File: src/rtl/ahb_sram_ctrl_pkg.sv
// ---------------------------------------------------------------------------
// ahb_sram_ctrl_pkg
// Shared definitions for the AHB-Lite on-chip SRAM slave:
//   - HTRANS / HSIZE / HRESP encodings
//   - controller FSM state type
//   - trans_active(): address-phase transfer-type qualifier
// ---------------------------------------------------------------------------
package ahb_sram_ctrl_pkg;

  localparam logic [1:0] HTRANS_IDLE   = 2'b00;
  localparam logic [1:0] HTRANS_BUSY   = 2'b01;
  localparam logic [1:0] HTRANS_NONSEQ = 2'b10;
  localparam logic [1:0] HTRANS_SEQ    = 2'b11;

  localparam logic [2:0] HSIZE_BYTE = 3'b000;
  localparam logic [2:0] HSIZE_HALF = 3'b001;
  localparam logic [2:0] HSIZE_WORD = 3'b010;

  localparam logic HRESP_OKAY  = 1'b0;
  localparam logic HRESP_ERROR = 1'b1;

  typedef enum logic [1:0] {
    ST_IDLE   = 2'b00,
    ST_ACCESS = 2'b01,
    ST_ERR1   = 2'b10,
    ST_ERR2   = 2'b11
  } state_e;

  // Only NONSEQ and SEQ carry a real transfer; IDLE and BUSY are ignored.
  function automatic logic trans_active(input logic [1:0] htrans);
    logic act;
    case (htrans)
      HTRANS_NONSEQ: act = 1'b1;
      HTRANS_SEQ:    act = 1'b1;
      HTRANS_IDLE:   act = 1'b0;
      HTRANS_BUSY:   act = 1'b0;
      default:       act = 1'b0;
    endcase
    return act;
  endfunction

endpackage

File: src/rtl/ahb_sram_ctrl_if.sv
// ---------------------------------------------------------------------------
// ahb_sram_ctrl_if
// AHB-Lite slave-side bus bundle for the SRAM controller.
//   master modport : drives HSEL/HADDR/HTRANS/HWRITE/HSIZE/HWDATA/HREADY,
//                    observes HREADYOUT/HRESP/HRDATA
//   slave modport  : the mirror image (used by ahb_sram_ctrl)
// HREADY is the bus-wide ready from the response mux; it sits on the
// master side because it is an input to every slave.
// ---------------------------------------------------------------------------
interface ahb_sram_ctrl_if;

  logic        HSEL;
  logic [31:0] HADDR;
  logic [1:0]  HTRANS;
  logic        HWRITE;
  logic [2:0]  HSIZE;
  logic [31:0] HWDATA;
  logic        HREADY;
  logic        HREADYOUT;
  logic        HRESP;
  logic [31:0] HRDATA;

  modport master (
    output HSEL, HADDR, HTRANS, HWRITE, HSIZE, HWDATA, HREADY,
    input  HREADYOUT, HRESP, HRDATA
  );

  modport slave (
    input  HSEL, HADDR, HTRANS, HWRITE, HSIZE, HWDATA, HREADY,
    output HREADYOUT, HRESP, HRDATA
  );

endinterface

File: src/rtl/ahb_sram_lane_dec.sv
// ---------------------------------------------------------------------------
// ahb_sram_lane_dec
// Combinational byte-lane decoder for a 32-bit little-endian bank.
//   hsize_i     : HSIZE of the address phase
//   haddr_i     : HADDR[1:0] of the address phase
//   lane_mask_o : active-high lane enables (bit i = byte [8i+7:8i])
//   illegal_o   : size > word, or size/alignment mismatch
// The mask is forced to zero for illegal transfers so nothing downstream
// can strobe a lane by accident.
// ---------------------------------------------------------------------------
module ahb_sram_lane_dec
  import ahb_sram_ctrl_pkg::*;
(
  input  logic [2:0] hsize_i,
  input  logic [1:0] haddr_i,
  output logic [3:0] lane_mask_o,
  output logic       illegal_o
);

  // Size/alignment decode into lane mask and legality.
  always_comb begin
    lane_mask_o = 4'b0000;
    illegal_o   = 1'b0;
    case (hsize_i)
      HSIZE_BYTE: begin
        lane_mask_o = 4'b0001 << haddr_i;
      end
      HSIZE_HALF: begin
        if (haddr_i[0]) begin
          illegal_o = 1'b1;
        end else if (haddr_i[1]) begin
          lane_mask_o = 4'b1100;
        end else begin
          lane_mask_o = 4'b0011;
        end
      end
      HSIZE_WORD: begin
        if (haddr_i != 2'b00) begin
          illegal_o = 1'b1;
        end else begin
          lane_mask_o = 4'b1111;
        end
      end
      default: begin
        illegal_o = 1'b1;
      end
    endcase
  end

endmodule

File: src/rtl/ahb_sram_ctrl.sv
// ---------------------------------------------------------------------------
// ahb_sram_ctrl
// AHB-Lite slave driving a 32-bit bank of four 8-bit negedge-clocked
// single-port SRAM macros (one per byte lane). Zero wait states for legal
// transfers, two-cycle ERROR response for illegal size/alignment.
//   CLK, RST   : clock (shared with the macros), synchronous active-high reset
//   ahb        : AHB-Lite slave bundle (ahb_sram_ctrl_if.slave)
//   SRAM_CEN   : per-lane chip enable, active-low, registered
//   SRAM_WEN   : shared write enable, active-low, registered
//   SRAM_A     : shared word address, registered
//   SRAM_D     : write data, straight from HWDATA
//   SRAM_Q     : concatenated lane read data, returned as HRDATA
//   SRAM_OEN   : output enable, tied low
// Timing: strobes are registered at the address-phase posedge, the macros
// act on the negedge inside the data phase, so write data (combinational
// from HWDATA) and read data (SRAM_Q to HRDATA) both settle within the
// single data-phase cycle.
// ---------------------------------------------------------------------------
module ahb_sram_ctrl
  import ahb_sram_ctrl_pkg::*;
#(
  parameter int ADDR_WIDTH = 13,
  parameter int WORD_DEPTH = 8192,
  parameter int BITS       = 8
) (
  input  logic                  CLK,
  input  logic                  RST,
  ahb_sram_ctrl_if.slave        ahb,
  output logic [3:0]            SRAM_CEN,
  output logic                  SRAM_WEN,
  output logic [ADDR_WIDTH-1:0] SRAM_A,
  output logic [31:0]           SRAM_D,
  input  logic [31:0]           SRAM_Q,
  output logic                  SRAM_OEN
);

  // The bank is four byte-wide macros fully covering the word address space.
  if ((WORD_DEPTH != (1 << ADDR_WIDTH)) || (BITS != 8)) begin : g_param_check
    $error("ahb_sram_ctrl: WORD_DEPTH must equal 2**ADDR_WIDTH and BITS must be 8");
  end

  state_e                state_q;
  logic                  hreadyout_q;
  logic                  hresp_q;
  logic [3:0]            sram_cen_q;
  logic                  sram_wen_q;
  logic [ADDR_WIDTH-1:0] sram_a_q;

  logic                  addr_sample;
  logic [3:0]            dec_mask;
  logic                  dec_illegal;
  logic [3:0]            lane_mask_d;

  // Upper address bits alias onto the bank; range checking is the decoder's job.
  logic unused_haddr;
  assign unused_haddr = ^ahb.HADDR[31:ADDR_WIDTH+2];

  ahb_sram_lane_dec u_lane_dec (
    .hsize_i     (ahb.HSIZE),
    .haddr_i     (ahb.HADDR[1:0]),
    .lane_mask_o (dec_mask),
    .illegal_o   (dec_illegal)
  );

  // A transfer is taken only when we are selected, the bus is ready and
  // the transfer type is NONSEQ/SEQ.
  always_comb begin
    addr_sample = ahb.HSEL & ahb.HREADY & trans_active(ahb.HTRANS);
  end

  // Reads fetch the whole word regardless of size; writes touch only the
  // addressed lanes.
  always_comb begin
    if (ahb.HWRITE) begin
      lane_mask_d = dec_mask;
    end else begin
      lane_mask_d = 4'b1111;
    end
  end

  // Controller FSM with registered bus response and SRAM strobes.
  always_ff @(posedge CLK) begin
    if (RST) begin
      state_q     <= ST_IDLE;
      hreadyout_q <= 1'b1;
      hresp_q     <= HRESP_OKAY;
      sram_cen_q  <= 4'hF;
      sram_wen_q  <= 1'b1;
      sram_a_q    <= {ADDR_WIDTH{1'b0}};
    end else begin
      case (state_q)
        // First error cycle: stall the master so it can cancel its next
        // transfer; HREADY is low here so no address phase can be taken.
        ST_ERR1: begin
          state_q     <= ST_ERR2;
          hreadyout_q <= 1'b1;
          hresp_q     <= HRESP_ERROR;
          sram_cen_q  <= 4'hF;
        end
        // ERR2 accepts a new address phase just like IDLE/ACCESS.
        ST_IDLE, ST_ACCESS, ST_ERR2: begin
          if (addr_sample && dec_illegal) begin
            state_q     <= ST_ERR1;
            hreadyout_q <= 1'b0;
            hresp_q     <= HRESP_ERROR;
            sram_cen_q  <= 4'hF;
          end else if (addr_sample) begin
            state_q     <= ST_ACCESS;
            hreadyout_q <= 1'b1;
            hresp_q     <= HRESP_OKAY;
            sram_cen_q  <= ~lane_mask_d;
            sram_wen_q  <= ~ahb.HWRITE;
            sram_a_q    <= ahb.HADDR[ADDR_WIDTH+1:2];
          end else begin
            state_q     <= ST_IDLE;
            hreadyout_q <= 1'b1;
            hresp_q     <= HRESP_OKAY;
            sram_cen_q  <= 4'hF;
          end
        end
        default: begin
          state_q     <= ST_IDLE;
          hreadyout_q <= 1'b1;
          hresp_q     <= HRESP_OKAY;
          sram_cen_q  <= 4'hF;
        end
      endcase
    end
  end

  assign ahb.HREADYOUT = hreadyout_q;
  assign ahb.HRESP     = hresp_q;
  assign ahb.HRDATA    = SRAM_Q;

  assign SRAM_CEN = sram_cen_q;
  assign SRAM_WEN = sram_wen_q;
  assign SRAM_A   = sram_a_q;
  assign SRAM_D   = ahb.HWDATA;
  assign SRAM_OEN = 1'b0;

endmodule

File: src/flat_wrapper.sv
// flat-port wrapper written by rule: the top's interface ports become plain ports
module ahb_sram_ctrl_flat import ahb_sram_ctrl_pkg::*;
#(
  parameter int ADDR_WIDTH = 13,
  parameter int WORD_DEPTH = 8192,
  parameter int BITS       = 8
)
  (CLK, RST, SRAM_CEN, SRAM_WEN, SRAM_A, SRAM_D, SRAM_Q, SRAM_OEN, ahb_HSEL, ahb_HADDR, ahb_HTRANS, ahb_HWRITE, ahb_HSIZE, ahb_HWDATA, ahb_HREADY, ahb_HREADYOUT, ahb_HRESP, ahb_HRDATA);
  ahb_sram_ctrl_if ahb_i ();
  input  logic CLK;
  input  logic RST;
  output logic [3:0] SRAM_CEN;
  output logic SRAM_WEN;
  output logic [ADDR_WIDTH-1:0] SRAM_A;
  output logic [31:0] SRAM_D;
  input  logic [31:0] SRAM_Q;
  output logic SRAM_OEN;
  input wire logic [$bits(ahb_i.HSEL)-1:0] ahb_HSEL;
  input wire logic [$bits(ahb_i.HADDR)-1:0] ahb_HADDR;
  input wire logic [$bits(ahb_i.HTRANS)-1:0] ahb_HTRANS;
  input wire logic [$bits(ahb_i.HWRITE)-1:0] ahb_HWRITE;
  input wire logic [$bits(ahb_i.HSIZE)-1:0] ahb_HSIZE;
  input wire logic [$bits(ahb_i.HWDATA)-1:0] ahb_HWDATA;
  input wire logic [$bits(ahb_i.HREADY)-1:0] ahb_HREADY;
  output wire logic [$bits(ahb_i.HREADYOUT)-1:0] ahb_HREADYOUT;
  output wire logic [$bits(ahb_i.HRESP)-1:0] ahb_HRESP;
  output wire logic [$bits(ahb_i.HRDATA)-1:0] ahb_HRDATA;
  assign ahb_i.HSEL = ahb_HSEL;
  assign ahb_i.HADDR = ahb_HADDR;
  assign ahb_i.HTRANS = ahb_HTRANS;
  assign ahb_i.HWRITE = ahb_HWRITE;
  assign ahb_i.HSIZE = ahb_HSIZE;
  assign ahb_i.HWDATA = ahb_HWDATA;
  assign ahb_i.HREADY = ahb_HREADY;
  assign ahb_HREADYOUT = ahb_i.HREADYOUT;
  assign ahb_HRESP = ahb_i.HRESP;
  assign ahb_HRDATA = ahb_i.HRDATA;
  ahb_sram_ctrl #(.ADDR_WIDTH(ADDR_WIDTH), .WORD_DEPTH(WORD_DEPTH), .BITS(BITS)) u_core (.CLK(CLK), .RST(RST), .ahb(ahb_i), .SRAM_CEN(SRAM_CEN), .SRAM_WEN(SRAM_WEN), .SRAM_A(SRAM_A), .SRAM_D(SRAM_D), .SRAM_Q(SRAM_Q), .SRAM_OEN(SRAM_OEN));
endmodule
File: config.mk
export PLATFORM = ihp-sg13g2
export DESIGN_NAME = ahb_sram_ctrl_flat
export DESIGN_NICKNAME = d
export VERILOG_FILES = /design/src/rtl/ahb_sram_ctrl_pkg.sv /design/src/rtl/ahb_sram_ctrl_if.sv /design/src/rtl/ahb_sram_lane_dec.sv /design/src/rtl/ahb_sram_ctrl.sv /design/src/flat_wrapper.sv
export SDC_FILE = /design/constraint.sdc
export NUM_CORES = 1
export LEC_CHECK = 0
export BUFFER_PORTS_ARGS = -buffer_cell sg13g2_buf_2
export CELL_PAD_IN_SITES_DETAIL_PLACEMENT = 0
export CELL_PAD_IN_SITES_GLOBAL_PLACEMENT = 1
export CORE_MARGIN = 24
export CORE_UTILIZATION = 24
export CTS_BUF_LIST = sg13g2_buf_16
export DETAILED_ROUTE_END_ITERATION = 10
export GPL_ROUTABILITY_DRIVEN = 0
export GPL_TIMING_DRIVEN = 0
export HOLD_SLACK_MARGIN = 0.06
export PLACE_DENSITY = 0.94
export SKIP_CTS_REPAIR_TIMING = 1
export SKIP_LAST_GASP = 1
export SLEW_MARGIN = 30
export SYNTH_ARGS = -nofsm -noshare
export SYNTH_HDL_FRONTEND = slang
export SYNTH_SLANG_ARGS = --single-unit
File: constraint.sdc
create_clock -name CLK -period 2.2 [get_ports CLK]
set_clock_uncertainty 0.05 [all_clocks]
set_input_delay 0.33 -clock CLK [delete_from_list [all_inputs] [get_ports CLK]]
set_output_delay 0.33 -clock CLK [all_outputs]
set_load 0.02 [all_outputs]
==> results.toml, run 1 <==
[sta]
rsz0062_at_grt = "false"
slew_headroom_pct = 88.7
fin_crit_sh_pct = 73.3
finalMaxSlewViolations = 0
tns_ps = 0
fmax_mhz = 620
finalHoldViolCount = 0
whs_ps = 320
tightest_slew_ps = 284
fin_ws_ps = 587
drv_fanout = 0
finalSetupViolCount = 0
min_period_ps = 1610

[drt]
route.detailed.drc = 0
drt_wl_total_um = 8610
ant_nets = 0
firstDrtPassIters = 4
via_per_inst = 4.07
vias = 1242
drtIter0Drc = 38
wl_per_cell_um = 28.2

[finish]
diodes = 0
area_growth_syn_to_layout_pct = 58.5
drive_gt1_share_pct = 39.0
mostFrequentLayoutCell = "buf_2"
nNetsFinal = 410
regArea_mm2 = 0.00103
most-common-layout-cells = "buf_2 (107), buf_1 (72), nor2b_1 (30)"
fillers = 611
multiInputGateArea_um2 = 797

[clocking]
cts_tree = "done"
max-clock-path-buffers = 2
cts_root_buffer = "buf_16"
cts_sinks = 21
clk_latency_ps = 130
cts_buffers = 5
path_clk_slew_ps = 20
htreeDepth = 2

[critical_path]
worst-r2r-setup-slack_ps = 930
worst_setup_path_start_kind = "input port"
crit_path_end_kind = "register"
crit_required_ps = 2160
cp.arrival_ps = 1580
r2r_cells = 5
cp_max_fo = 8
worst-setup-path-type = "input port to register"

[global_routing]
grt_overflow = 0
grt_max_degree = 9
grt_pass1_wl_um = 12100
first_global_vias = 1476
grt_use_total_pct = 5.39
antenna_found_initial = 0

[synthesis]
syn_area_mm2 = 0.00237
synth_area_per_cell_um2 = 14.3
netlist_instances = 166
synth_seq_cells = 21
ys_seq_area_share_pct = 43.3
synth_ff_type = "dfrbpq_1"
yosysUniqueCellTypes = 22
yosysWarnings = 1

[die]
core_area_mm2 = 0.00939
start_util_pct = 25.3
rows = 25
ios = 191
die_area_mm2 = 0.0217
die_h_um = 147
taps = 0
die_w_um = 147

[power]
cellLeakagePower_nw = 374
finalPower_mw = 1.14
p_per_area_mw_per_mm2 = 302
peakVddDrop_v = 0.00241

[run]
cap_violations = 0

[placed_design]
port_buffers = 107
dpl_worst_slack_ps = 440
dp.final_hpwl_um = 7910

[hold_path]
min_path_cells = 3
hold_class = "register to register"

[status]
status = "finished clean"
## where the power goes
part	internal (mW)	switching (mW)
Clock	0.335	0.124
Combinational	0.0759	0.0906
Sequential	0.509	0.00117
## sequential cells by signal, summed over array words and instances, names as in the netlist
name                  flops
u_core.ahb.HRESP          1
u_core.ahb.HREADYOUT      1
u_core.SRAM_CEN           4
u_core.SRAM_WEN           1
u_core.SRAM_A            13
u_core.state_q            1
## Yosys cell counts (2+ instances only)
| master | instances | area, um2 |
|---|---|---|
| inv_1 | 3 | 16.3 |
| dfrbpq_1 | 21 | 1030 |
| nand2_1 | 2 | 14.5 |
| nor3_1 | 3 | 27.2 |
| mux2_1 | 10 | 181 |
| nor3_2 | 2 | 32.7 |
| buf_1 | 68 | 494 |
| nor2b_1 | 30 | 272 |
| nand2b_1 | 2 | 18.1 |
| o21ai_1 | 8 | 72.6 |
| a21oi_1 | 3 | 27.2 |
| mux2_2 | 4 | 79.8 |
## metrics by stage
| stage | utilization (%) | area (um2) | instances |
|---|---|---|---|
| 2_1_floorplan | - | 2520 | 186 |
| 3_3_place_gp | 37.2 | 3490 | 293 |
| 3_5_place_dp | 37.5 | 3520 | 297 |
| 4_1_cts | 40.1 | 3760 | 305 |
| 5_1_grt | 40.1 | 3760 | 305 |
| 6_report | 40.1 | 3760 | 305 |
## path summary, 6_finish.rpt
kind / startpoint / end
worst max-delay path: ahb_HSIZE[0] / u_core.SRAM_A[7]
worst max register to register: u_core.ahb.HRESP / u_core.SRAM_A[7]
worst min register to register: u_core.state_q[0] / u_core.ahb.HRESP
worst min-delay path: u_core.state_q[0] / u_core.ahb.HRESP
## cells by family after synthesis
| kind of cell | Yosys count | share of synthesized area (%) |
|---|---|---|
| AO/OA/AOI/OAI | 12 | 4.66 |
| AND/OR/NAND/NOR | 44 | 17.3 |
| XOR/XNOR | 1 | 0.612 |
| buffers and inverters | 72 | 22.5 |
| multiplexers | 14 | 11.0 |
| flip-flops | 21 | 43.3 |
| other | 2 | 0.612 |
## per-layer routing
layer	share of wire, %	vias up	routed length (um)	global-route usage [%]
Metal5	0	-	0	0
Metal4	0.093	0	8	0
Metal3	49	2	4210	9.27
Metal2	51	501	4400	12.7
Metal1	-	739	-	-
## layout make-up
class                   count  area share (%)
tie cells                  22            4.25
flip-flops and latches     21            27.4
repair buffers            111            26.6
clock buffers               5            6.03
multi-input cells          71            21.2
plain buffers              69            13.7
clock inverters             3           0.434
inverters                   3           0.434
## critical path: stages
cell     delay [ps]
buf_2            90
nor3_2          120
o21ai_1         180
nor3_2          270
buf_8           150
buf_1           220
mux2_1          220
No activity file was read; power rests on OpenSTA's default activity.
==> run 2, diff against run 1 <==
--- a/config.mk
+++ b/config.mk
@@ -9,13 +9,13 @@
 export CELL_PAD_IN_SITES_DETAIL_PLACEMENT = 0
 export CELL_PAD_IN_SITES_GLOBAL_PLACEMENT = 1
 export CORE_MARGIN = 24
-export CORE_UTILIZATION = 24
+export CORE_UTILIZATION = 22
 export CTS_BUF_LIST = sg13g2_buf_16
 export DETAILED_ROUTE_END_ITERATION = 10
 export GPL_ROUTABILITY_DRIVEN = 0
 export GPL_TIMING_DRIVEN = 0
 export HOLD_SLACK_MARGIN = 0.06
-export PLACE_DENSITY = 0.94
+export PLACE_DENSITY = 0.88
 export SKIP_CTS_REPAIR_TIMING = 1
 export SKIP_LAST_GASP = 1
 export SLEW_MARGIN = 30
==> constraint.sdc (replaced) <==
create_clock -name CLK -period 1.6 [get_ports CLK]
set_clock_uncertainty 0.05 [all_clocks]
set_input_delay 0.24 -clock CLK [delete_from_list [all_inputs] [get_ports CLK]]
set_output_delay 0.24 -clock CLK [all_outputs]
set_load 0.02 [all_outputs]
==> run 2 against run 1 <==
Compared with the run above: via count hardly changed; sequential share of layout area is 0.16 points lower; final area grew 0.58%; routed wire length increased by 0.87%.
==> results.toml, run 2 (synthesis results as in run 1) <==
[global_routing]
grt_overflow = 0
grt_max_degree = 9
grt_pass1_wl_um = 12000
grt_use_total_pct = 4.99
antenna_found_initial = 0
first_global_vias = 1515

[critical_path]
worst-setup-path-type = "input port to register"
cp_max_fo = 8
max_stage_delay_ps = 220
crit_required_ps = 1560
crit_chain = "buf_2 -> nor3_2 -> o21ai_1 -> nor3_2 -> buf_8 -> buf_1 -> mux2_1"
cp.arrival_ps = 1390
crit_path_end_kind = "register"
slowest_stage = "buf_1"
cp_common_cell = "nor3_2"
worst_setup_path_start_kind = "input port"
worst-r2r-setup-slack_ps = 430

[sta]
tns_ps = 0
tightest_slew_ps = 270
drv_fanout = 0
finalSetupViolCount = 0
rsz0062_at_grt = "false"
min_period_ps = 1420
finalHoldViolCount = 0
fmax_mhz = 703
slew_headroom_pct = 89.2
finalMaxSlewViolations = 0
fin_crit_sh_pct = 88.9

[drt]
dr_wl_metal3_um = 5010
via_per_inst = 4.04
ant_nets = 0
wl_per_cell_um = 28.2
firstDrtPassIters = 4
top_layer = "Metal4"
vias = 1243
drtIter0Drc = 47
route.detailed.drc = 0
wl_metal4_um = 42
drt_wl_total_um = 8690
wl_metal2_um = 3630

[clocking]
path_clk_slew_ps = 20
cts_root_buffer = "buf_16"
cts_sinks = 21
htreeDepth = 2
cts_tree = "done"
max-clock-path-buffers = 2
clk_latency_ps = 130
cts_buffers = 5

[power]
p_per_area_mw_per_mm2 = 414
cellLeakagePower_nw = 422
peakVddDrop_v = 0.00485

[status]
status = "finished clean"

[die]
core_area_mm2 = 0.0102
die_h_um = 152
start_util_pct = 23.3
die_w_um = 152
rows = 26
taps = 0
ios = 191
die_area_mm2 = 0.0231

[finish]
area_growth_syn_to_layout_pct = 59.4
mostFrequentLayoutCell = "buf_2"
largest_register_ffs = 13
drive_gt1_share_pct = 38.6
stdcell_area_mm2 = 0.00378
most-common-layout-cells = "buf_2 (107), buf_1 (75), nor2b_1 (30)"
nNetsFinal = 413
diodes = 0

[placed_design]
postPlaceCellArea_mm2 = 0.00352
dp.final_hpwl_um = 7930
port_buffers = 107

[hold_path]
hold_class = "input port to register"

[run]
cap_violations = 0
## run 2: cell count changes in the layout (fill, tap and decap cells not counted), sizes merged
cell / previous run / this run
buf: 185 / 188
## run 2: worst max-delay path, delay by kind of cell
family                 cells  cell delay, ps
buffers and inverters      3             440
multiplexers               1             210
AO/OA/AOI/OAI              1             180
AND/OR/NAND/NOR            2             320
## run 2: path summary, 6_finish.rpt
path | start | to | cells past startpoint
max | ahb_HSIZE[0] | u_core.SRAM_A[3] | 7
min | ahb_HWRITE | u_core.SRAM_CEN[3] | 3
max reg2reg | u_core.ahb.HRESP | u_core.SRAM_A[3] | 5
min reg2reg | u_core.SRAM_A[8] | u_core.SRAM_A[8] | 2
## run 2: per-layer routing
metal / vias up / global-route usage [%]
Metal3: 4 / 10.0
Metal4: 0 / 0
Metal5: - / 0
Metal2: 497 / 9.83
Metal1: 742 / -
## run 2: final cells by class
class / count / area (um2)
Multi-Input combinational cell: 71 / 797
Tie cell: 22 / 160
Buffer: 69 / 517
Inverter: 3 / 16.3
Timing Repair Buffer: 114 / 1020
Clock buffer: 5 / 227
Fill cell: 684 / 6410
Clock inverter: 3 / 16.3
Sequential cell: 21 / 1030
## run 2: metrics by stage
stage / hold WS, ps / worst slack (ps) / total power [mW] / util, % / std cells
2_1_floorplan: 287 / 450 / 0.835 / - / 186
3_3_place_gp: 312 / 221 / 0.932 / 34.2 / 293
3_5_place_dp: 323 / -72.8 / 0.937 / 34.5 / 297
4_1_cts: 266 / 68.4 / 1.58 / 36.9 / 305
5_1_grt: 275 / 61.2 / 1.62 / 37.1 / 308
6_report: 266 / 177 / 1.57 / 37.1 / 308
## run 2: report_power, final
group          total (mW)  switching [mW]  internal [mW]
clock               0.635           0.174          0.460
combinational       0.228           0.124          0.105
sequential          0.702         0.00168          0.700
==> run 3, diff against run 2 <==
--- a/config.mk
+++ b/config.mk
@@ -15,7 +15,7 @@
 export GPL_ROUTABILITY_DRIVEN = 0
 export GPL_TIMING_DRIVEN = 0
 export HOLD_SLACK_MARGIN = 0.06
-export PLACE_DENSITY = 0.88
+export PLACE_DENSITY = 0.84
 export SKIP_CTS_REPAIR_TIMING = 1
 export SKIP_LAST_GASP = 1
 export SLEW_MARGIN = 30
==> run 3 against run 2 <==
Compared with the run above: non-clock buffer count grew 1; worst hold slack got worse by 20 ps; setup slack worse by 30 ps; flip-flop and latch count is the same; clock-buffer cell count stayed put; cell count increased by 0.32%; highest routed layer is now Metal3; routed wire length shrank 2.6%; via count grew 0.40%; die area did not move; sequential share of layout area decreased by 0.052 points; largest power group unchanged.
==> results.toml, run 3 (synthesis results as in run 1) <==
[clocking]
cts_sinks = 21
cts_buffers = 5
htreeDepth = 2
cts_root_buffer = "buf_16"
cts_tree = "done"
clk_latency_ps = 130
path_clk_slew_ps = 20
max-clock-path-buffers = 2

[sta]
rsz0062_at_grt = "false"
fmax_mhz = 688
finalMaxSlewViolations = 0
min_period_ps = 1450
whs_ps = 246
slew_headroom_pct = 89.2
finalHoldViolCount = 0
finalSetupViolCount = 0
fin_crit_sh_pct = 90.8
drv_fanout = 0
tightest_slew_ps = 271

[power]
clockPowerShare_pct = 40.6
combPwrFrac_pct = 14.6
netSwitchingFraction_pct = 19.2
peakVddDrop_v = 0.00359
pwr-share-seq_pct = 44.8
cellLeakagePower_nw = 422
p_per_area_mw_per_mm2 = 413
power.internal_mw = 1.27
p_sw_mw = 0.300
finalPower_mw = 1.57

[finish]
mostFrequentLayoutCell = "buf_2"
nNetsFinal = 414
drive_gt1_share_pct = 38.5
largest_register_ffs = 13
instances_no_fill = 309
diodes = 0
fillers = 685
area_growth_syn_to_layout_pct = 59.7
most-common-layout-cells = "buf_2 (107), buf_1 (76), nor2b_1 (30)"

[critical_path]
r2r_cells = 5
cp.arrival_ps = 1420
r2r-end = "u_core.SRAM_A[7]"
crit_required_ps = 1570
worst-setup-path-type = "input port to register"
cp_max_fo = 8
crit_path_end_kind = "register"
timing.rr.start = "u_core.ahb.HRESP"
worst_setup_path_start_kind = "input port"
worst-r2r-setup-slack_ps = 410

[drt]
drt_wl_total_um = 8460
firstDrtPassIters = 4
route.detailed.drc = 0
ant_nets = 0
drtIter0Drc = 53
vias = 1248
via_per_inst = 4.04
wl_per_cell_um = 27.4

[global_routing]
first_global_vias = 1547
grt_pass1_wl_um = 11800
antenna_found_initial = 0
grt_overflow = 0
grt_max_degree = 9
grt_use_total_pct = 4.85

[hold_path]
hold-path-endpoint = "u_core.SRAM_CEN[3]"
holdCritStartpoint = "ahb_HWRITE"
hold_class = "input port to register"
min_path_cells = 3

[status]
status = "finished clean"

[placed_design]
dp.final_hpwl_um = 7720
port_buffers = 107
post-place-cells = 297

[die]
die_h_um = 152
ios = 191
die_w_um = 152
rows = 26
start_util_pct = 23.3
taps = 0
die_area_mm2 = 0.0231
core_area_mm2 = 0.0102

[run]
cap_violations = 0
-- run 3: cell types whose count changed in the layout (fill, tap and decap cells not counted) --
cell,before,now
buf_1,75,76
-- run 3: cell type report --
cell class | count | area, um2 | area share (%)
Clock buffer | 5 | 227 | 5.98
Clock inverter | 3 | 16.3 | 0.431
Tie cell | 22 | 160 | 4.21
Sequential cell | 21 | 1030 | 27.1
Timing Repair Buffer | 115 | 1030 | 27.1
Multi-Input combinational cell | 71 | 797 | 21.0
Buffer | 69 | 517 | 13.6
Inverter | 3 | 16.3 | 0.431
-- run 3: worst max path at each step --
stage	startpoint	to	slack (ps)
after global routing	ahb_HSIZE[0]	u_core.SRAM_A[7]	30
after detailed placement	ahb_HSIZE[0]	u_core.SRAM_A[7]	-70
after floorplan	ahb_HSIZE[0]	u_core.SRAM_A[10]	450
final	ahb_HSIZE[0]	u_core.SRAM_A[7]	150
after CTS	ahb_HSIZE[0]	u_core.SRAM_A[7]	80
after global placement	ahb_HSIZE[0]	u_core.SRAM_A[7]	200
-- run 3: through the flow --
| stage | utilization [%] | area, um2 | setup WS [ps] | TNS, ps |
|---|---|---|---|---|
| global route | 37.2 | 3790 | 30.0 | 0 |
| CTS | 36.9 | 3760 | 75.5 | 0 |
| floorplan | - | 2520 | 450 | 0 |
| detailed placement | 34.5 | 3520 | -70.9 | -509 |
| global placement | 34.2 | 3490 | 203 | 0 |
| finish | 37.2 | 3790 | 147 | 0 |
-- run 3: worst max-delay path: stages --
cell,delay (ps)
buf_2,90
nor3_2,120
o21ai_1,180
nor3_2,220
buf_8,130
buf_1,210
mux2_1,210
-- run 3: power groups by stage --
| stage | sequential, mW | combinational, mW | clock [mW] |
|---|---|---|---|
| after global routing | 0.702 | 0.249 | 0.670 |
| after CTS | 0.702 | 0.231 | 0.646 |
| after detailed placement | 0.707 | 0.230 | 0 |
| final | 0.702 | 0.228 | 0.636 |
| after global placement | 0.707 | 0.226 | 0 |
| after floorplan | 0.710 | 0.124 | 0 |
-- run 3: layer usage --
metal   track usage, %  routed length [um]  vias up
Metal2            10.1                3840      503
Metal3            9.29                4610        0
Metal4               0                   0        0
Metal1               -                   -      745
Metal5               0                   0        -
